## src/rtl/ex_muldiv_seq.sv

```systemverilog
// rtl/ex_muldiv_seq.sv - iterative multiply/divide unit with HI/LO, MADD/MSUB, flush
module ex_muldiv_seq #(
  parameter int WIDTH  = 32,
  parameter int UNROLL = 1
) (
  input  logic             clk,
  input  logic             nrst,
  input  logic             InValid,
  output logic             InReady,
  input  logic [2:0]       Op,
  input  logic [WIDTH-1:0] A,
  input  logic [WIDTH-1:0] B,
  input  logic             Flush,
  input  logic             WrHi,
  input  logic             WrLo,
  input  logic [WIDTH-1:0] WrData,
  output logic [WIDTH-1:0] Hi,
  output logic [WIDTH-1:0] Lo,
  output logic             Busy,
  output logic             Done,
  output logic             DivZero,
  output logic             Z,
  output logic             N
);

  localparam int K  = WIDTH / UNROLL;
  localparam int CW = $clog2(K + 1);

  typedef enum logic [1:0] {S_IDLE, S_RUN, S_FIX} state_e;

  state_e             state_q, state_d;
  logic [2:0]         op_q, op_d;
  logic [WIDTH-1:0]   b_q, b_d;
  logic               neg_res_q, neg_res_d;
  logic               neg_rem_q, neg_rem_d;
  logic [CW-1:0]      cnt_q, cnt_d;
  logic [2*WIDTH:0]   p_q, p_d;
  logic [WIDTH-1:0]   hi_q, hi_d, lo_q, lo_d;
  logic               done_q, done_d, dz_q, dz_d, z_q, z_d, n_q, n_d;

  // Operand conditioning at accept: magnitudes plus result signs for signed ops
  logic               in_signed, a_neg, b_neg, accept, is_div_q;
  logic [WIDTH-1:0]   a_abs, b_abs;
  assign in_signed = ~Op[0];
  assign a_neg     = in_signed & A[WIDTH-1];
  assign b_neg     = in_signed & B[WIDTH-1];
  assign a_abs     = a_neg ? -A : A;
  assign b_abs     = b_neg ? -B : B;
  assign accept    = (state_q == S_IDLE) & InValid & ~Flush;
  assign is_div_q  = ~op_q[2] & op_q[1];

  // UNROLL iterations of shift-add (multiply) or restoring shift-subtract (divide).
  // p holds {upper partial, low word}; for divide upper is the remainder, low the quotient.
  logic [2*WIDTH:0]   step, sh;
  logic [WIDTH:0]     upper;
  always_comb begin
    step  = p_q;
    sh    = '0;
    upper = '0;
    for (int i = 0; i < UNROLL; i++) begin
      if (is_div_q) begin
        sh = {step[2*WIDTH-1:0], 1'b0};
        if (sh[2*WIDTH:WIDTH] >= {1'b0, b_q})
          step = {sh[2*WIDTH:WIDTH] - {1'b0, b_q}, sh[WIDTH-1:1], 1'b1};
        else
          step = sh;
      end else begin
        upper = step[0] ? step[2*WIDTH:WIDTH] + {1'b0, b_q} : step[2*WIDTH:WIDTH];
        step  = {1'b0, upper, step[WIDTH-1:1]};
      end
    end
  end

  // Final sign correction, accumulate/subtract against current HI/LO, and flags
  logic [2*WIDTH-1:0] prod_s, acc, mres;
  logic [WIDTH-1:0]   q_s, r_s, hi_fix, lo_fix;
  logic               z_fix, n_fix, dz_fix;
  always_comb begin
    prod_s = neg_res_q ? -p_q[2*WIDTH-1:0] : p_q[2*WIDTH-1:0];
    acc    = {hi_q, lo_q};
    mres   = prod_s;
    if (op_q[2]) mres = op_q[1] ? acc - prod_s : acc + prod_s;
    q_s    = neg_res_q ? -p_q[WIDTH-1:0] : p_q[WIDTH-1:0];
    r_s    = neg_rem_q ? -p_q[2*WIDTH-1:WIDTH] : p_q[2*WIDTH-1:WIDTH];
    dz_fix = is_div_q & (b_q == '0);
    if (is_div_q) begin
      lo_fix = dz_fix ? '1 : q_s;
      hi_fix = r_s;
      z_fix  = (lo_fix == '0);
      n_fix  = ~op_q[0] & lo_fix[WIDTH-1];
    end else begin
      {hi_fix, lo_fix} = mres;
      z_fix  = (mres == '0);
      n_fix  = ~op_q[0] & mres[2*WIDTH-1];
    end
  end

  // Next-state, operand capture, HI/LO updates and completion pulse
  always_comb begin
    state_d   = state_q;
    op_d      = op_q;
    b_d       = b_q;
    neg_res_d = neg_res_q;
    neg_rem_d = neg_rem_q;
    cnt_d     = cnt_q;
    p_d       = p_q;
    hi_d      = hi_q;
    lo_d      = lo_q;
    done_d    = 1'b0;
    dz_d      = 1'b0;
    z_d       = 1'b0;
    n_d       = 1'b0;
    case (state_q)
      S_IDLE: begin
        if (WrHi) hi_d = WrData;
        if (WrLo) lo_d = WrData;
        if (accept) begin
          state_d   = S_RUN;
          op_d      = Op;
          b_d       = b_abs;
          neg_res_d = a_neg ^ b_neg;
          neg_rem_d = a_neg;
          cnt_d     = CW'(K);
          p_d       = {{(WIDTH+1){1'b0}}, a_abs};
        end
      end
      S_RUN: begin
        if (Flush) begin
          state_d = S_IDLE;
        end else begin
          p_d   = step;
          cnt_d = cnt_q - 1'b1;
          if (cnt_q == CW'(1)) state_d = S_FIX;
        end
      end
      S_FIX: begin
        state_d = S_IDLE;
        if (!Flush) begin
          hi_d   = hi_fix;
          lo_d   = lo_fix;
          done_d = 1'b1;
          dz_d   = dz_fix;
          z_d    = z_fix;
          n_d    = n_fix;
        end
      end
      default: state_d = S_IDLE;
    endcase
  end

  // State register, async active-low reset discards in-flight work
  always_ff @(posedge clk or negedge nrst) begin
    if (!nrst) begin
      state_q   <= S_IDLE;
      op_q      <= '0;
      b_q       <= '0;
      neg_res_q <= 1'b0;
      neg_rem_q <= 1'b0;
      cnt_q     <= '0;
      p_q       <= '0;
      hi_q      <= '0;
      lo_q      <= '0;
      done_q    <= 1'b0;
      dz_q      <= 1'b0;
      z_q       <= 1'b0;
      n_q       <= 1'b0;
    end else begin
      state_q   <= state_d;
      op_q      <= op_d;
      b_q       <= b_d;
      neg_res_q <= neg_res_d;
      neg_rem_q <= neg_rem_d;
      cnt_q     <= cnt_d;
      p_q       <= p_d;
      hi_q      <= hi_d;
      lo_q      <= lo_d;
      done_q    <= done_d;
      dz_q      <= dz_d;
      z_q       <= z_d;
      n_q       <= n_d;
    end
  end

  assign InReady = (state_q == S_IDLE);
  assign Busy    = (state_q != S_IDLE);
  assign Hi      = hi_q;
  assign Lo      = lo_q;
  assign Done    = done_q;
  assign DivZero = dz_q;
  assign Z       = z_q;
  assign N       = n_q;

endmodule

```

## config.mk

```make
export PLATFORM = ihp-sg13g2
export DESIGN_NAME = ex_muldiv_seq
export DESIGN_NICKNAME = d
export VERILOG_FILES = /design/src/rtl/ex_muldiv_seq.sv
export SDC_FILE = /design/constraint.sdc
export NUM_CORES = 1
export LEC_CHECK = 0
export ABC_AREA = 1
export BUFFER_PORTS_ARGS = -buffer_cell sg13g2_buf_4
export CORE_MARGIN = 24
export CORE_UTILIZATION = 50
export CTS_BUF_LIST = sg13g2_buf_4 sg13g2_buf_8
export DETAILED_ROUTE_END_ITERATION = 8
export PLACE_DENSITY = 0.79
export REMOVE_ABC_BUFFERS = 1
export SLEW_MARGIN = 20
export SYNTH_ARGS = -nofsm -noshare
export SYNTH_HDL_FRONTEND = slang
export SYNTH_SLANG_ARGS = --single-unit
```

## constraint.sdc

```tcl
create_clock -name clk -period 5.1 [get_ports clk]
set_input_delay 0.51 -clock clk [delete_from_list [all_inputs] [get_ports clk]]
set_output_delay 0.51 -clock clk [all_outputs]
set_load 0.05 [all_outputs]
```

## ihp-sg13g2_excerpts/config.mk

```make
# Some lines of ihp-sg13g2/config.mk
# The design's config.mk overrides what is set with ?=.
export DONT_USE_CELLS += \
sg13g2_lgcp_1 \
sg13g2_sighold \
sg13g2_slgcp_1 \
sg13g2_dfrbp_2
export IO_PLACER_V ?= Metal2
export IO_PLACER_H ?= Metal3
export CORE_MARGIN ?= 17.5
export PLACE_DENSITY ?= 0.65
export MIN_ROUTING_LAYER    ?= Metal2
export MAX_ROUTING_LAYER    ?= Metal5
```

## ihp-sg13g2_excerpts/tech.lef

```lef
# Some lines of ihp-sg13g2/lef/sg13g2_tech.lef
LAYER Metal1
  TYPE ROUTING ;
  DIRECTION HORIZONTAL ;
  PITCH 0.42 ;
  WIDTH 0.16 ;
END Metal1
LAYER Metal2
  TYPE ROUTING ;
  DIRECTION VERTICAL ;
  PITCH 0.48 ;
  WIDTH 0.20 ;
END Metal2
LAYER Metal3
  TYPE ROUTING ;
  DIRECTION HORIZONTAL ;
  PITCH 0.42 ;
  WIDTH 0.20 ;
END Metal3
LAYER Metal4
  TYPE ROUTING ;
  DIRECTION VERTICAL ;
  PITCH 0.48 ;
  WIDTH 0.20 ;
END Metal4
LAYER Metal5
  TYPE ROUTING ;
  DIRECTION HORIZONTAL ;
  PITCH 0.42 ;
  WIDTH 0.20 ;
END Metal5
# Some lines of ihp-sg13g2/lef/sg13g2_stdcell.lef
SITE CoreSite
  CLASS CORE ;
  SIZE 0.48 BY 3.78 ;
END CoreSite
```

## ihp-sg13g2_excerpts/setRC.tcl

```tcl
# Some lines of ihp-sg13g2/setRC.tcl
# kohm/um and pF/um, for estimates until the routed wires are extracted.
set_layer_rc -layer Metal2 -resistance 2.53519E-03 -capacitance 1.69121E-04
set_layer_rc -layer Metal3 -resistance 1.54329E-03 -capacitance 1.82832E-04
set_layer_rc -layer Metal4 -resistance 6.31424E-04 -capacitance 1.66454E-04
set_layer_rc -layer Metal5 -resistance 6.84051E-04 -capacitance 8.57431E-05
set_wire_rc -signal -resistance 2.07259E-03 -capacitance 1.73072E-04
set_wire_rc -clock -resistance 2.48603E-03 -capacitance 1.44812E-04
```

## ihp-sg13g2_excerpts/cells.lib

```liberty
/* Excerpt of the cell library that the flow read, with its values unchanged. Cells: for some kinds
   of gate, the type with the most total area after synthesis of run 1. It also covers part of the
   worst setup path after synthesis of run 1. Delay tables are given for some arcs of that path.
   Further tables are examples, with their first few index points only. Other cells, attributes and
   tables are omitted. */
/* ihp-sg13g2/lib/sg13g2_stdcell_typ_1p20V_25C.lib */
library (sg13g2_stdcell_typ_1p20V_25C) {
  delay_model : table_lookup;
  capacitive_load_unit (1,pf);
  leakage_power_unit : "1pW";
  time_unit : "1ns";
  voltage_unit : "1V";
  input_threshold_pct_fall : 50;
  input_threshold_pct_rise : 50;
  nom_temperature : 25;
  nom_voltage : 1.2;
  output_threshold_pct_fall : 50;
  output_threshold_pct_rise : 50;
  slew_lower_threshold_pct_fall : 20;
  slew_lower_threshold_pct_rise : 20;
  slew_upper_threshold_pct_fall : 80;
  slew_upper_threshold_pct_rise : 80;
  operating_conditions (sg13g2_stdcell_typ_1p20V_25C) {
    process : 1;
    temperature : 25;
    voltage : 1.2;
  }
  lu_table_template (TIMING_DELAY_7x7ds1) {
    variable_1 : input_net_transition;
    variable_2 : total_output_net_capacitance;
  }
  power_lut_template (passive_POWER_7x1ds1) {
    variable_1 : input_transition_time;
  }
  cell (sg13g2_a21oi_1) {
    area : 9.072;
    cell_leakage_power : 114.477;
    pin (Y) {
      direction : "output";
      function : "!((A1*A2)+B1)";
    }
    pin (A1) {
      direction : "input";
      capacitance : 0.00301392;
    }
    pin (A2) {
      direction : "input";
      capacitance : 0.00304949;
    }
    pin (B1) {
      direction : "input";
      capacitance : 0.00287829;
    }
  }
  cell (sg13g2_dfrbpq_1) {
    area : 48.9888;
    cell_leakage_power : 510.516;
    pin (Q) {
      direction : "output";
      function : "IQ";
    }
    pin (CLK) {
      direction : "input";
      capacitance : 0.00276968;
      internal_power () {
        rise_power (passive_POWER_7x1ds1) {
          index_1 ("0.0186, 0.0966");
          values ( \
            "0.0110468, 0.0106605" \
          );
        }
      }
    }
    pin (D) {
      direction : "input";
      capacitance : 0.00141962;
    }
    pin (RESET_B) {
      direction : "input";
      capacitance : 0.00508666;
    }
    ff (IQ,IQN) {
      clear : "RESET_B'";
      clocked_on : "CLK";
      next_state : "D";
    }
  }
  cell (sg13g2_nand2_1) {
    area : 7.2576;
    cell_leakage_power : 81.2456;
    pin (Y) {
      direction : "output";
      function : "!(A*B)";
    }
    pin (A) {
      direction : "input";
      capacitance : 0.00288593;
    }
    pin (B) {
      direction : "input";
      capacitance : 0.00297812;
    }
  }
  cell (sg13g2_nand3_1) {
    area : 9.072;
    pin (Y) {
      direction : "output";
      function : "!(A*B*C)";
      timing () {
        related_pin : "A";
        timing_sense : negative_unate;
        timing_type : combinational;
        cell_rise (TIMING_DELAY_7x7ds1) {
          index_1 ("0.0186, 0.0966, 0.174, 0.3294, 0.6408, 1.263, 2.5074");
          index_2 ("0.001, 0.0234, 0.039, 0.0648, 0.108, 0.18, 0.3");
          values ( \
            "0.0256186, 0.0893872, 0.132626, 0.204086, 0.323584, 0.523091, 0.854981", \
            "0.0492942, 0.132368, 0.176997, 0.248766, 0.368561, 0.568178, 0.900278", \
            "0.0610425, 0.166523, 0.216295, 0.290763, 0.410918, 0.610094, 0.942383", \
            "0.0764684, 0.219743, 0.282208, 0.3685, 0.496372, 0.6983, 1.03041", \
            "0.093772, 0.296743, 0.380926, 0.493789, 0.64748, 0.868578, 1.20932", \
            "0.109851, 0.394886, 0.516224, 0.669968, 0.874703, 1.14801, 1.53438", \
            "0.116703, 0.512206, 0.685813, 0.909425, 1.19502, 1.56868, 2.06045" \
          );
        }
      }
    }
    pin (A) {
      direction : "input";
      capacitance : 0.00287977;
    }
    pin (B) {
      direction : "input";
      capacitance : 0.00300949;
    }
    pin (C) {
      direction : "input";
      capacitance : 0.00297917;
    }
  }
  cell (sg13g2_nor2_2) {
    area : 10.8864;
    pin (Y) {
      direction : "output";
      function : "!(A+B)";
      timing () {
        related_pin : "A";
        timing_sense : negative_unate;
        timing_type : combinational;
        cell_rise (TIMING_DELAY_7x7ds1) {
          index_1 ("0.0186, 0.0966, 0.174, 0.3294, 0.6408, 1.263, 2.5074");
          index_2 ("0.001, 0.0234, 0.039, 0.0648, 0.108, 0.18, 0.3");
          values ( \
            "0.0393946, 0.106203, 0.15156, 0.226241, 0.351065, 0.55913, 0.905332", \
            "0.0627281, 0.136898, 0.183051, 0.258155, 0.383367, 0.591488, 0.938075", \
            "0.0745904, 0.16073, 0.209575, 0.286174, 0.411712, 0.620061, 0.966714", \
            "0.0886413, 0.198483, 0.254663, 0.338018, 0.468399, 0.678387, 1.02547", \
            "0.103554, 0.253653, 0.325128, 0.424193, 0.570256, 0.792368, 1.14477", \
            "0.12346, 0.326083, 0.422011, 0.551189, 0.728166, 0.984079, 1.36435", \
            "0.151259, 0.4223, 0.551574, 0.725507, 0.961217, 1.27751, 1.72753" \
          );
        }
      }
    }
    pin (A) {
      direction : "input";
      capacitance : 0.00580332;
    }
    pin (B) {
      direction : "input";
      capacitance : 0.00560432;
    }
  }
  cell (sg13g2_o21ai_1) {
    area : 9.072;
    cell_leakage_power : 126.64;
    pin (Y) {
      direction : "output";
      function : "!((A1+A2)*B1)";
    }
    pin (A1) {
      direction : "input";
      capacitance : 0.00337155;
    }
    pin (A2) {
      direction : "input";
      capacitance : 0.0033406;
    }
    pin (B1) {
      direction : "input";
      capacitance : 0.00320963;
    }
  }
}
```

# Word-level counts from Yosys, hierarchy flattened
# Index checks and enable logic that the tools add are counted.
[totals]
regBits = 178
elab_cells = 97
inputBits = 105
output_inout_bits = 70
[op_classes]
n_eq_ne = 9
mux = 39
addsub = 10
bitwise_logic = 13
magnitude_cmp = 1
reduce_logical = 12
[ops]
columns = ["op", "count"]
rows = [
  ["32-bit two-way mux", 11],
  ["65-bit two-way mux", 4],
  ["64-bit two-way mux", 3],
  ["65-bit one-hot mux with 2 select lines", 1],
  ["32-bit negation", 4],
  ["32-bit one-hot mux with 2 select lines", 2],
  ["64-bit adder", 1],
  ["32-bit logical NOT", 2],
  ["64-bit logical NOT", 1],
  ["64-bit negation", 1],
  ["64-bit subtractor", 1],
  ["33-bit by 32-bit adder with 33-bit output", 1],
  ["33-bit by 32-bit >= comparator with 1-bit output", 1],
  ["33-bit two-way mux", 1],
  ["33-bit by 32-bit subtractor with 33-bit output", 1],
  ["6-bit two-way mux", 2],
  ["6-bit one-hot mux with 2 select lines", 1],
  ["1-bit two-way mux", 10],
  ["3-bit AND reduction", 3],
  ["1-bit bitwise AND", 8],
  ["6-bit by 1-bit equality test with 1-bit output (second input constant)", 1],
  ["2-bit two-way mux", 3],
  ["2-bit by 1-bit != test with 1-bit output (second input constant)", 3],
  ["2-bit nonzero test", 3],
  ["other kinds (10)", 15],
]

# Depth between registers and ports, before layout
# Gate-level depths: netlist of run 1.
[logic_depth]
depth_word = 9
depth_mapped = 69
mapped_depth_nobuf = 64

# Worst setup path before layout of run 1
# Ideal clock, no wire load.
[synth_path]
kind = "register to register"
from = "register p_q[1]"
to = "register hi_q[30] (netlist: Hi[30])"
setup_time_ps = 122
t_arrival_ps = 4733
required_ps = 4978
synth_period_minus_slack_ps = 4855
path_buffers = 8
path_slack_ps = 245
path_stages_with_launch = 68
path_cell_list = "dfrbpq_1 -> buf_8 -> nor2_2 -> nand2_2 -> nor2_2 -> nand2_2 -> nor2_2 -> nand2_2 -> inv_4 -> nand3_1 -> buf_4 -> nor2_2 -> nand2_2 -> nor2_2 -> buf_8 -> nand4_1 -> buf_4 -> nor2_2 -> (+32 left out) -> nand2_2 -> nand2_2 -> nand2_2 -> nand2_2 -> nand3_1 -> nand2_2 -> nand2_2 -> nand2_2 -> nand2_2 -> nand2_2 -> nand3_1 -> nand2_1 -> nand2_1 -> nand3_1 -> nand2_2 -> nand2_1 -> nand2_2 -> a21oi_2"
[synth_via]
elab_chain_cells = 8
elab_cells_between_ends = 9
classes_between = "3 x add/sub; 6 x mux"
[synth_lines]
columns = ["element", "line_no", "source"]
rows = [
  ["start, declared", "37", "logic [2*WIDTH:0] p_q, p_d;"],
  ["start signal, assigned", "174", "p_q <= p_d;"],
  ["64-bit negation", "79", "prod_s = neg_res_q ? -p_q[2*WIDTH-1:0] : p_q[2*WIDTH-1:0];"],
  ["64-bit two-way mux (*)", "79", ""],
  ["64-bit adder / 64-bit subtractor (equally long branches)", "82", "if (op_q[2]) mres = op_q[1] ? acc - prod_s : acc + prod_s;"],
  ["64-bit two-way mux", "82", ""],
  ["64-bit two-way mux (*)", "82", ""],
  ["32-bit two-way mux (*)", "86", "if (is_div_q) begin"],
  ["32-bit two-way mux (*)", "138", "if (!Flush) begin"],
  ["32-bit one-hot mux with 2 select lines (*)", "113", "case (state_q)"],
  ["end signal, assigned", "175", "hi_q <= hi_d;"],
  ["end, declared", "38", "logic [WIDTH-1:0] hi_q, hi_d, lo_q, lo_d;"],
]
# Every way passes the cells marked *; elsewhere a longest branch is shown, timed or not. The select of a mux whose other input is x is not followed.
# A chain may end at the register's enable or synchronous reset.

# Final worst setup path of run 1
[layout_path]
from = "register p_q[0]"
to = "register hi_q[3] (netlist: Hi[3])"
# Same word-level chain as after synthesis.

# Cells and area after synthesis of run 1, for the excerpt's cell types
[synth_cell_usage]
columns = ["lib_cell", "count", "area_um2"]
rows = [
  ["dfrbpq_1", 178, 8720.0],
  ["a21oi_1", 437, 3964.5],
  ["nand2_1", 519, 3766.7],
  ["o21ai_1", 355, 3220.6],
  ["nand3_1", 121, 1097.7],
  ["nor2_2", 27, 293.9],
  ["other types (30)", 1726, 14787.1],
  ["total", 3363, 35850.5],
]

# Slew, load and delay along the worst setup path after synthesis of run 1
# Ideal clock, no wire load.
[synth_launch]
kind = "register to register"
launch_clock_arrival_ns = 0.0000
[synth_arcs]
columns = ["lib_cell", "pins", "edges", "input_transition_ns", "load_cap_pF", "cell_delay_ns", "out_arrival_ns"]
rows = [
  ["dfrbpq_1", "CLK->Q", "rise->fall", 0.0000, 0.0084, 0.1635, 0.1635],
  ["buf_8", "A->X", "fall->fall", 0.0358, 0.0176, 0.0771, 0.2406],
  ["nor2_2", "A->Y", "fall->rise", 0.0228, 0.0151, 0.0831, 0.3237],
  ["nand2_2", "A->Y", "rise->fall", 0.0800, 0.0111, 0.0700, 0.3937],
  ["nor2_2", "B->Y", "fall->rise", 0.0552, 0.0151, 0.0877, 0.4814],
  ["nand2_2", "A->Y", "rise->fall", 0.0844, 0.0111, 0.0715, 0.5529],
  ["nor2_2", "B->Y", "fall->rise", 0.0559, 0.0151, 0.0880, 0.6409],
  ["nand2_2", "A->Y", "rise->fall", 0.0845, 0.0167, 0.0860, 0.7268],
  ["inv_4", "A->Y", "fall->rise", 0.0708, 0.0120, 0.0366, 0.7634],
  ["nand3_1", "A->Y", "rise->fall", 0.0291, 0.0036, 0.0630, 0.8264],
  ["buf_4", "A->X", "fall->fall", 0.0600, 0.0140, 0.0914, 0.9178],
  ["nor2_2", "B->Y", "fall->rise", 0.0272, 0.0116, 0.0663, 0.9842],
  ["(+44 left out)", "-", "-", "-", "-", "-", "-"],
  ["nand2_2", "A->Y", "rise->fall", 0.0480, 0.0055, 0.0463, 4.2106],
  ["nand2_2", "A->Y", "fall->rise", 0.0344, 0.0108, 0.0394, 4.2500],
  ["nand2_2", "A->Y", "rise->fall", 0.0467, 0.0083, 0.0526, 4.3026],
  ["nand2_2", "A->Y", "fall->rise", 0.0428, 0.0058, 0.0340, 4.3366],
  ["nand3_1", "A->Y", "rise->fall", 0.0355, 0.0057, 0.0785, 4.4151],
  ["nand2_1", "A->Y", "fall->rise", 0.0736, 0.0029, 0.0443, 4.4594],
  ["nand2_1", "A->Y", "rise->fall", 0.0337, 0.0028, 0.0426, 4.5020],
  ["nand3_1", "A->Y", "fall->rise", 0.0318, 0.0057, 0.0436, 4.5456],
  ["nand2_2", "A->Y", "rise->fall", 0.0501, 0.0058, 0.0475, 4.5932],
  ["nand2_1", "A->Y", "fall->rise", 0.0355, 0.0057, 0.0417, 4.6348],
  ["nand2_2", "A->Y", "rise->fall", 0.0523, 0.0059, 0.0484, 4.6833],
  ["a21oi_2", "A1->Y", "fall->rise", 0.0368, 0.0014, 0.0497, 4.7329],
]
[synth_path_end]
t_arrival_ns = 4.7329
required_ns = 4.9777
path_slack_ns = 0.2447

==> results of run 1 <==
-- sequential cells by signal, indices dropped and copies added, names as in the netlist --
signal	flops
Done	1
op_q	3
Z	1
neg_rem_q	1
DivZero	1
cnt_q	6
Lo	32
N	1
neg_res_q	1
state_q	2
p_q	65
b_q	32
Hi	32
-- worst max-delay path: cells and delay by family (launching register included) --
kind | cells | cell delay [ps]
buffers and inverters | 31 | 2170
DFF | 1 | 190
and+or+nand+nor | 26 | 2440
AOI/OAI and AO/OA | 3 | 280
xor gates and xnor gates | 1 | 140
-- cells by family (layout without fill, tap and decap cells) --
logic type	after synthesis	count (layout)
flip-flops	178	178
multiplexers	5	5
AND/OR/NAND/NOR	1424	1424
AO/OA/AOI/OAI	920	920
buffers and inverters	642	1031
XOR/XNOR	194	194
-- where the power goes --
| group | internal, W | switching (W) |
|---|---|---|
| clock network | 0.000713 | 0.000477 |
| registers | 0.00245 | 0.000360 |
| logic | 0.00231 | 0.00397 |
| total | 0.00547 | 0.00480 |
-- cell type report --
type,instances,share of cell area (%)
inverters,409,5.54
multi-input cells,2543,57.0
clock inverters,14,0.186
clock buffers,49,2.82
flip-flops and latches,178,21.3
repair buffers,559,13.1
-- per-stage QoR --
stage	hold WS (ps)	util (%)	setup TNS [ps]	instance area (um2)
6_report	307	57.8	-671	40900
3_5_place_dp	290	54.4	-76.2	38500
2_1_floorplan	266	-	-253420	34000
4_1_cts	303	56.3	0	39800
5_1_grt	332	57.8	-5320	40900
3_3_place_gp	283	54.4	0	38500
-- per-layer routing --
layer   part of all wire (%)  GRT usage [%]
Metal2                    45           27.9
Metal3                    46           20.5
Metal4                   8.8          0.557
Metal5                  0.12              0
-- cells in the final DEF (no fill, tap or decap), drive strengths merged --
cell    count
a221oi      5
nor2b      45
o21ai     355
a22oi     103
nand4      14
nand2     556
dfrbpq    178
or2         6
buf       608
nor2      457
nor3       65
or4         1
nand3b     22
nand3     121
or3         1
a21o       18
mux2        5
and2       23
nand2b     88
a21oi     439
nor4       23
xor2       42
xnor2     152
inv       423
and3        2
-- repair_timing --
action,in CTS,in global routing
gates cloned,0,0
setup buffers,13,103
resized for setup,5,80
endpoints found under the setup margin,1,52
pin swaps,6,60
endpoints found under the hold margin,0,0
-- how the worst max path moves through the flow --
stage / depth (start not counted) / end / slack (ps) / startpoint
2_1_floorplan: 14 / Z / -3970 / op_q[1]
3_3_place_gp: 51 / Z / 60 / neg_res_q
3_5_place_dp: 54 / Z / -80 / p_q[0]
4_1_cts: 56 / Z / 5 / p_q[0]
5_1_grt: 61 / Hi[3] / -600 / p_q[0]
6_report: 61 / Hi[3] / -280 / p_q[0]
==> results.py, run 1 <==
metrics = {
    "run_status": {
        "status": "finished, violations left",
        "failed_checks": "max-fanout violations, negative setup slack",
    },
    "global_routing": {
        "grt_usage_pct": 12.1,
        "antenna_found_initial": 0,
        "grt_max_degree": 17,
        "grt_pass1_wl_um": 143000,
        "grt_pass1_vias": 21700,
        "overflow": 0,
    },
    "logic_synthesis": {
        "synth_cell_types": 36,
        "yosys-mux-area-fraction_pct": 0.253,
        "synthFlopType": "dfrbpq_1",
        "synth_comb_area_leader": "simple AND/OR/NAND/NOR gates",
        "yosysMostFrequentCell": "nand2_1",
        "synth_compound_area_share_pct": 24.1,
        "synth-seq-cells": 178,
        "ys_seq_area_share_pct": 24.3,
        "synthTopCellsByCount": "nand2_1, a21oi_1, nor2_1",
        "yosys_warnings": 1,
        "synth_top_area_share_pct": 24.3,
        "synth_top_area_cell": "dfrbpq_1",
        "syn_area_um2": 35900,
        "yosys.area_share.simple_pct": 32.1,
        "synth_area_leaders": "dfrbpq_1, a21oi_1, nand2_1",
        "postSynthCellCount": 3363,
        "synth_xor_xnor_area_share_pct": 7.85,
        "synth.avg_cell_area_um2": 10.7,
    },
    "cts": {
        "cts_tree": "done",
        "cts_buffers": 49,
        "path_clk_slew_ps": 30,
        "cts-root-buf": "buf_8",
        "cts.sinks": 178,
        "h-tree-depth": 5,
        "cts_buffer_depth": 3,
        "hold_buffers": 0,
        "clock_latency_ps": 330,
    },
    "floorplan": {
        "row_count": 70,
        "core_um2": 70700,
        "chipHeight_um": 316,
        "io_pins": 175,
        "num_tap_cells": 0,
        "start_util_pct": 50.7,
        "die_w_um": 316,
        "die_area_um2": 99700,
    },
    "place": {
        "gp_congestion": 0.562,
        "dp_slack_ps": -76.2,
        "dp_hpwl_um": 76900,
        "port_buffers": 174,
        "dp.cells": 3574,
    },
    "sta": {
        "tightest_slew_ps": 601,
        "fmax_mhz": 186,
        "period_share_pct": 105,
        "clock_skew_ps": 10.8,
        "drv_fanout": 1,
        "rsz0062_at_grt": "yes",
        "min_period_ps": 5380,
        "finalHoldViolCount": 0,
        "fin_ws_ps": -276,
        "maxSlewViolCount": 0,
        "setup_viol": 5,
        "slew_headroom_pct": 76.0,
    },
    "power": {
        "power_density_nw_per_um2": 251,
        "power_w": 0.0103,
        "ir_worst_vdd_mv": 6.82,
        "leakagePower_nw": 2030,
    },
    "final_layout": {
        "nFillCells": 4258,
        "multiInputGateArea_um2": 23300,
        "syn_to_final_growth_pct": 14.1,
        "finalNonFillerCells": 3752,
        "diodes": 0,
        "register_area_um2": 8730,
        "nets": 3845,
        "drive_above_1_share_pct": 10.3,
    },
    "setup_path": {
        "crit_arrival_ps": 5570,
        "r2r_end": "Hi[3]",
        "rr_startpoint": "p_q[0]",
        "rrSetupSlack_ps": -280,
        "end_kind": "flip-flop",
        "cp_common_cell": "buf_1",
        "worst-path-max-fanout": 8,
        "worstPathRequired_ps": 5300,
        "critical_path_class": "reg -> reg",
        "critPathLaunchType": "flip-flop",
        "slowest_delay_ps": 190,
        "worstRegToRegCells": 61,
        "critPathSlowestCell": "dfrbpq_2",
    },
    "routing": {
        "wire_per_inst_um": 25.7,
        "vias": 23800,
        "drcViolationCount": 0,
        "ant_nets": 0,
        "wl_metal2_um": 43500,
        "drt_iter0_markers": 1793,
        "vias_per_cell": 6.36,
        "wl_um": 96300,
        "dr_wl_metal3_um": 44300,
        "wl_metal4_um": 8440,
        "drtPass1Iterations": 5,
    },
    "worst_hold_path": {
        "min-delay-start": "op_q[0]",
        "holdPathEnd": "op_q[0]",
        "holdCritPathClass": "reg -> reg",
        "min_path_cells": 2,
    },
    "job": {
        "drv_cap": 0,
    },
}
Note: power is estimated with default switching activity, not from simulation.
==> inputs of run 2 (changes only) <==
--- a/config.mk
+++ b/config.mk
@@ -11,7 +11,7 @@
 export CORE_UTILIZATION = 50
 export CTS_BUF_LIST = sg13g2_buf_4 sg13g2_buf_8
 export DETAILED_ROUTE_END_ITERATION = 8
-export PLACE_DENSITY = 0.79
+export PLACE_DENSITY = 0.71
 export REMOVE_ABC_BUFFERS = 1
 export SLEW_MARGIN = 20
 export SYNTH_ARGS = -nofsm -noshare
==> constraint.sdc (replaced) <==
create_clock -name clk -period 5.1 [get_ports clk]
set_input_delay 0.765 -clock clk [delete_from_list [all_inputs] [get_ports clk]]
set_output_delay 0.765 -clock clk [all_outputs]
set_load 0.05 [all_outputs]
==> run 2 against run 1 <==
Net effect:
- critical path type unchanged
- total power is essentially flat
- register-to-register slack better by 240 ps
- highest routed layer unchanged
- global-route usage rose by 0.52 points
- first-iteration DRC count fell by 17%
- core utilization barely moved
- sequential share of layout area hardly changed
- the run still ends with max-fanout violations, negative setup slack unresolved
- sequential power about the same
==> results.py, run 2 (synthesis gave the netlist of run 1 again) <==
metrics = {
    "run_status": {
        "status": "finished, violations left",
        "failed_checks": "max-fanout violations, negative setup slack",
    },
    "routing": {
        "wire_per_inst_um": 26.5,
        "wl_um": 99300,
        "drtPass1Iterations": 5,
        "wl_metal4_um": 6650,
        "dr_wl_metal3_um": 47300,
        "drcViolationCount": 0,
        "vias_per_cell": 6.34,
        "ant_nets": 0,
        "vias": 23700,
        "drt_iter0_markers": 1495,
        "wl_metal2_um": 44900,
    },
    "final_layout": {
        "diodes": 0,
        "layout_common_cells": "nand2_1, a21oi_1, nor2_1, inv_1, o21ai_1",
        "largest_reg_flops": 65,
        "finalNonFillerCells": 3740,
        "nets": 3833,
        "syn_to_final_growth_pct": 14.1,
        "regMostFlops": "p_q",
        "drive_above_1_share_pct": 10.8,
        "final_common_cell": "nand2_1",
    },
    "setup_path": {
        "critical_path_class": "reg -> reg",
        "slowest_delay_ps": 180,
        "worstPathRequired_ps": 5290,
        "crit_arrival_ps": 5320,
        "critPathSlowestCell": "dfrbpq_1",
        "cp_common_cell": "nand2_2",
        "critPathLaunchType": "flip-flop",
        "end_kind": "flip-flop",
        "worst-path-max-fanout": 7,
    },
    "power": {
        "p_int_w": 0.00544,
        "clock_power_share_pct": 11.6,
        "switching_share_pct": 47.0,
        "leakagePower_nw": 2040,
        "seqPwrFrac_pct": 27.3,
        "power_w": 0.0103,
        "pwr-share-comb_pct": 61.1,
        "switchingPower_w": 0.00484,
        "power_density_nw_per_um2": 251,
        "ir_worst_vdd_mv": 10.0,
    },
    "cts": {
        "clock_latency_ps": 320,
        "cts_buffers": 49,
        "cts-root-buf": "buf_8",
        "cts_tree": "done",
        "hold_buffers": 0,
        "cts_buffer_depth": 3,
        "h-tree-depth": 5,
        "path_clk_slew_ps": 30,
        "cts.sinks": 178,
    },
    "sta": {
        "hold_ws_ps": 306,
        "min_period_ps": 5140,
        "fin_ws_ps": -35.2,
        "maxSlewViolCount": 0,
        "drv_fanout": 1,
        "clock_skew_ps": 12.3,
        "period_share_pct": 101,
        "slew_headroom_pct": 74.0,
        "rsz0062_at_grt": "yes",
        "tightest_slew_ps": 651,
        "finalHoldViolCount": 0,
        "fmax_mhz": 195,
        "setup_viol": 2,
    },
    "global_routing": {
        "grt_usage_pct": 12.6,
        "overflow": 0,
        "antenna_found_initial": 0,
        "grt_pass1_wl_um": 149000,
        "grt_max_degree": 17,
        "grt_pass1_vias": 22400,
    },
    "floorplan": {
        "die_w_um": 316,
        "num_tap_cells": 0,
        "io_pins": 175,
        "chipHeight_um": 316,
        "start_util_pct": 50.7,
        "row_count": 70,
        "core_um2": 70700,
        "die_area_um2": 99700,
    },
    "place": {
        "port_buffers": 174,
        "dp_hpwl_um": 81300,
        "dp.cells": 3596,
        "gp_congestion": 0.573,
    },
    "job": {
        "drv_cap": 0,
    },
    "worst_hold_path": {
        "holdCritPathClass": "reg -> reg",
    },
}
-- run 2: per-layer routing --
layer / GRT usage (%) / share of wire [%] / vias to the layer above
Metal3: 22.1 / 48 / 1076
Metal2: 28.1 / 45 / 10800
Metal5: 0.0828 / 0.42 / -
Metal4: 0.540 / 6.7 / 29
Metal1: - / - / 11800
-- run 2: worst paths after layout --
kind	start	end	slack, ps	cells after the start
worst min-delay path	op_q[0]	op_q[0]	310	2
worst min register to register	op_q[0]	op_q[0]	310	2
max in group asynchronous	nrst	b_q[12]	3250	6
min in group asynchronous	nrst	op_q[1]	680	1
worst max register to register	p_q[1]	Z	-40	59
worst max-delay path	p_q[1]	Z	-40	59
-- run 2: worst max-delay path: cells and delay by family (launching register included) --
kind	cells	cell delay, ps
buffers and inverters	8	500
and+or+nand+nor	47	3890
DFF	1	180
xor gates and xnor gates	1	110
AOI/OAI and AO/OA	3	300
-- run 2: power groups by stage --
stage / Combinational, W / Clock (W) / Sequential [W]
6_report: 0.00629 / 0.00119 / 0.00281
5_1_grt: 0.00686 / 0.00126 / 0.00286
4_1_cts: 0.00588 / 0.00119 / 0.00280
3_5_place_dp: 0.00583 / 0 / 0.00282
3_3_place_gp: 0.00567 / 0 / 0.00281
2_1_floorplan: 0.00406 / 0 / 0.00298
-- run 2: through the flow --
step	utilization, %	worst slack [ps]	area, um2	setup TNS (ps)
floorplan	-	-3970	34000	-253420
global placement	54.7	113	38700	0
detailed placement	54.7	-159	38700	-234
CTS	56.6	13.4	40000	0
global route	57.8	-443	40900	-2800
finish	57.8	-35.2	40900	-63.9
-- run 2: what timing repair did --
action                                  4_1_cts  5_1_grt
setup buffers                                12       69
pin swaps                                     8       68
cloned                                        0        0
hold endpoints to repair                      0        0
endpoints found under the setup margin        3       51
gates resized for setup                       4       90
-- run 2: layout make-up --
cell class / instances / area, um2
fillers: 4257 / 29800
multi-input cells: 2543 / 23400
flip-flops and latches: 178 / 8720
repair buffers: 547 / 5300
inverters: 409 / 2260
clock buffers: 49 / 1160
clock inverters: 14 / 76.2
==> inputs of run 3 (changes only) <==
--- a/config.mk
+++ b/config.mk
@@ -11,7 +11,7 @@
 export CORE_UTILIZATION = 50
 export CTS_BUF_LIST = sg13g2_buf_4 sg13g2_buf_8
 export DETAILED_ROUTE_END_ITERATION = 8
-export PLACE_DENSITY = 0.71
+export PLACE_DENSITY = 0.67
 export REMOVE_ABC_BUFFERS = 1
 export SLEW_MARGIN = 20
 export SYNTH_ARGS = -nofsm -noshare
==> run 3 against run 2 <==
Net effect:
- the run still ends with max-fanout violations, negative setup slack unresolved
- critical path depth decreased by 6
- global-route usage increased by 0.39 points
- register-to-register slack got worse by 50 ps
- critical path type unchanged
- largest power group unchanged
- largest cell class unchanged
==> results.py, run 3 (synthesis gave the netlist of run 1 again) <==
metrics = {
    "run_status": {
        "status": "finished, violations left",
        "failed_checks": "max-fanout violations, negative setup slack",
    },
    "floorplan": {
        "io_pins": 175,
        "die_area_um2": 99700,
        "chipHeight_um": 316,
        "row_count": 70,
        "core_um2": 70700,
        "die_w_um": 316,
        "num_tap_cells": 0,
        "start_util_pct": 50.7,
    },
    "global_routing": {
        "grt_usage_pct": 13.0,
        "overflow": 0,
        "grt_max_degree": 17,
        "grt_pass1_wl_um": 152000,
        "antenna_found_initial": 0,
        "grt_pass1_vias": 22300,
    },
    "cts": {
        "cts_buffer_depth": 3,
        "h-tree-depth": 5,
        "cts_tree": "done",
        "cts.sinks": 178,
        "path_clk_slew_ps": 30,
        "clock_latency_ps": 320,
        "cts-root-buf": "buf_8",
        "cts_buffers": 49,
    },
    "routing": {
        "wire_per_inst_um": 27.4,
        "drt_iter0_markers": 1452,
        "vias_per_cell": 6.32,
        "drtPass1Iterations": 7,
        "vias": 23600,
        "dr_wl_metal3_um": 48600,
        "wl_um": 102000,
        "wl_metal4_um": 6970,
        "drcViolationCount": 0,
        "ant_nets": 0,
        "wl_metal2_um": 46500,
    },
    "setup_path": {
        "end_kind": "flip-flop",
        "slowest_delay_ps": 180,
        "critical_path_class": "reg -> reg",
        "critPathSlowestCell": "dfrbpq_1",
        "critPathLaunchType": "flip-flop",
        "worst-path-max-fanout": 4,
        "worstPathRequired_ps": 5290,
        "crit_arrival_ps": 5370,
        "cp_common_cell": "nor2_2",
    },
    "final_layout": {
        "finalNonFillerCells": 3734,
        "syn_to_final_growth_pct": 14.1,
        "register_area_um2": 8730,
        "postLayoutCoreUtil_pct": 57.8,
        "multiInputGateArea_um2": 23400,
        "drive_above_1_share_pct": 10.9,
        "finish.instance_area_um2": 40900,
        "regMostFlops": "p_q",
        "nFillCells": 4293,
        "diodes": 0,
        "layout_common_cells": "nand2_1, a21oi_1, nor2_1, inv_1, o21ai_1",
        "largest_reg_flops": 65,
        "final_common_cell": "nand2_1",
        "nets": 3827,
    },
    "worst_hold_path": {
        "holdCritPathClass": "reg -> reg",
    },
    "sta": {
        "clock_skew_ps": 12.8,
        "slew_headroom_pct": 73.0,
        "drv_fanout": 1,
        "setup_viol": 2,
        "maxSlewViolCount": 0,
        "min_period_ps": 5180,
        "tightest_slew_ps": 676,
        "finalHoldViolCount": 0,
        "fin_ws_ps": -82.7,
        "tns_ps": -108,
        "fmax_mhz": 193,
        "rsz0062_at_grt": "yes",
        "period_share_pct": 102,
    },
    "place": {
        "dp_slack_ps": -116,
        "dp_hpwl_um": 83700,
        "placed_cell_area_um2": 38800,
        "gp_congestion": 0.557,
        "port_buffers": 174,
        "dp.cells": 3611,
    },
    "power": {
        "ir_worst_vdd_mv": 6.80,
        "leakagePower_nw": 2020,
        "power_density_nw_per_um2": 252,
    },
    "job": {
        "drv_cap": 0,
    },
}
==> run 3: cell types whose count changed in the layout (fill, tap and decap cells not counted), sizes merged <==
cell  before  now
buf      596  590
==> run 3: where the power goes <==
part / internal (W) / switching (W)
logic: 0.00229 / 0.00402
registers: 0.00245 / 0.000366
clock network: 0.000713 / 0.000473
==> run 3: repair_timing <==
| item | 4_1_cts | 5_1_grt |
|---|---|---|
| pin swaps | 3 | 48 |
| hold buffers | 0 | 0 |
| gates resized for setup | 9 | 97 |
| setup buffers | 3 | 57 |
| endpoints found under the setup margin | 5 | 50 |
| cloned | 0 | 0 |
==> run 3: area by class of cell <==
type	count	area share (%)
sequential	178	21.3
multi-input combinational	2543	57.3
clock buffer	49	2.83
timing repair buffer	541	12.9
inverter	409	5.53
clock inverter	14	0.186
==> run 3: per-stage QoR <==
step | total power [W] | hold slack, ps
2_1_floorplan | 0.00704 | 266
3_3_place_gp | 0.00856 | 283
3_5_place_dp | 0.00869 | 285
4_1_cts | 0.00992 | 300
5_1_grt | 0.0110 | 324
6_report | 0.0103 | 304
==> run 3: critical path, delay by kind of cell (launching register included) <==
kind / cells / cell delay (ps)
simple gates: 43 / 3890
buf+inv: 5 / 390
compound gates: 3 / 390
xor+xnor: 2 / 200
flops: 1 / 180
==> run 3: final timing paths <==
path                       startpoint      end  slack, ps  cells after the start
setup / recovery               p_q[1]        Z        -80                     53
hold / removal                op_q[0]  op_q[0]        300                      2
setup reg to reg               p_q[1]        Z        -80                     53
hold reg to reg               op_q[0]  op_q[0]        300                      2
max in group asynchronous        nrst  p_q[43]       3180                      5
min in group asynchronous        nrst   Lo[20]        840                      2
==> run 3: layer usage <==
layer | GRT usage, % | share of wire [%]
Metal5 | 0 | 0.40
Metal4 | 0.437 | 6.8
Metal3 | 22.8 | 47
Metal2 | 29.2 | 45
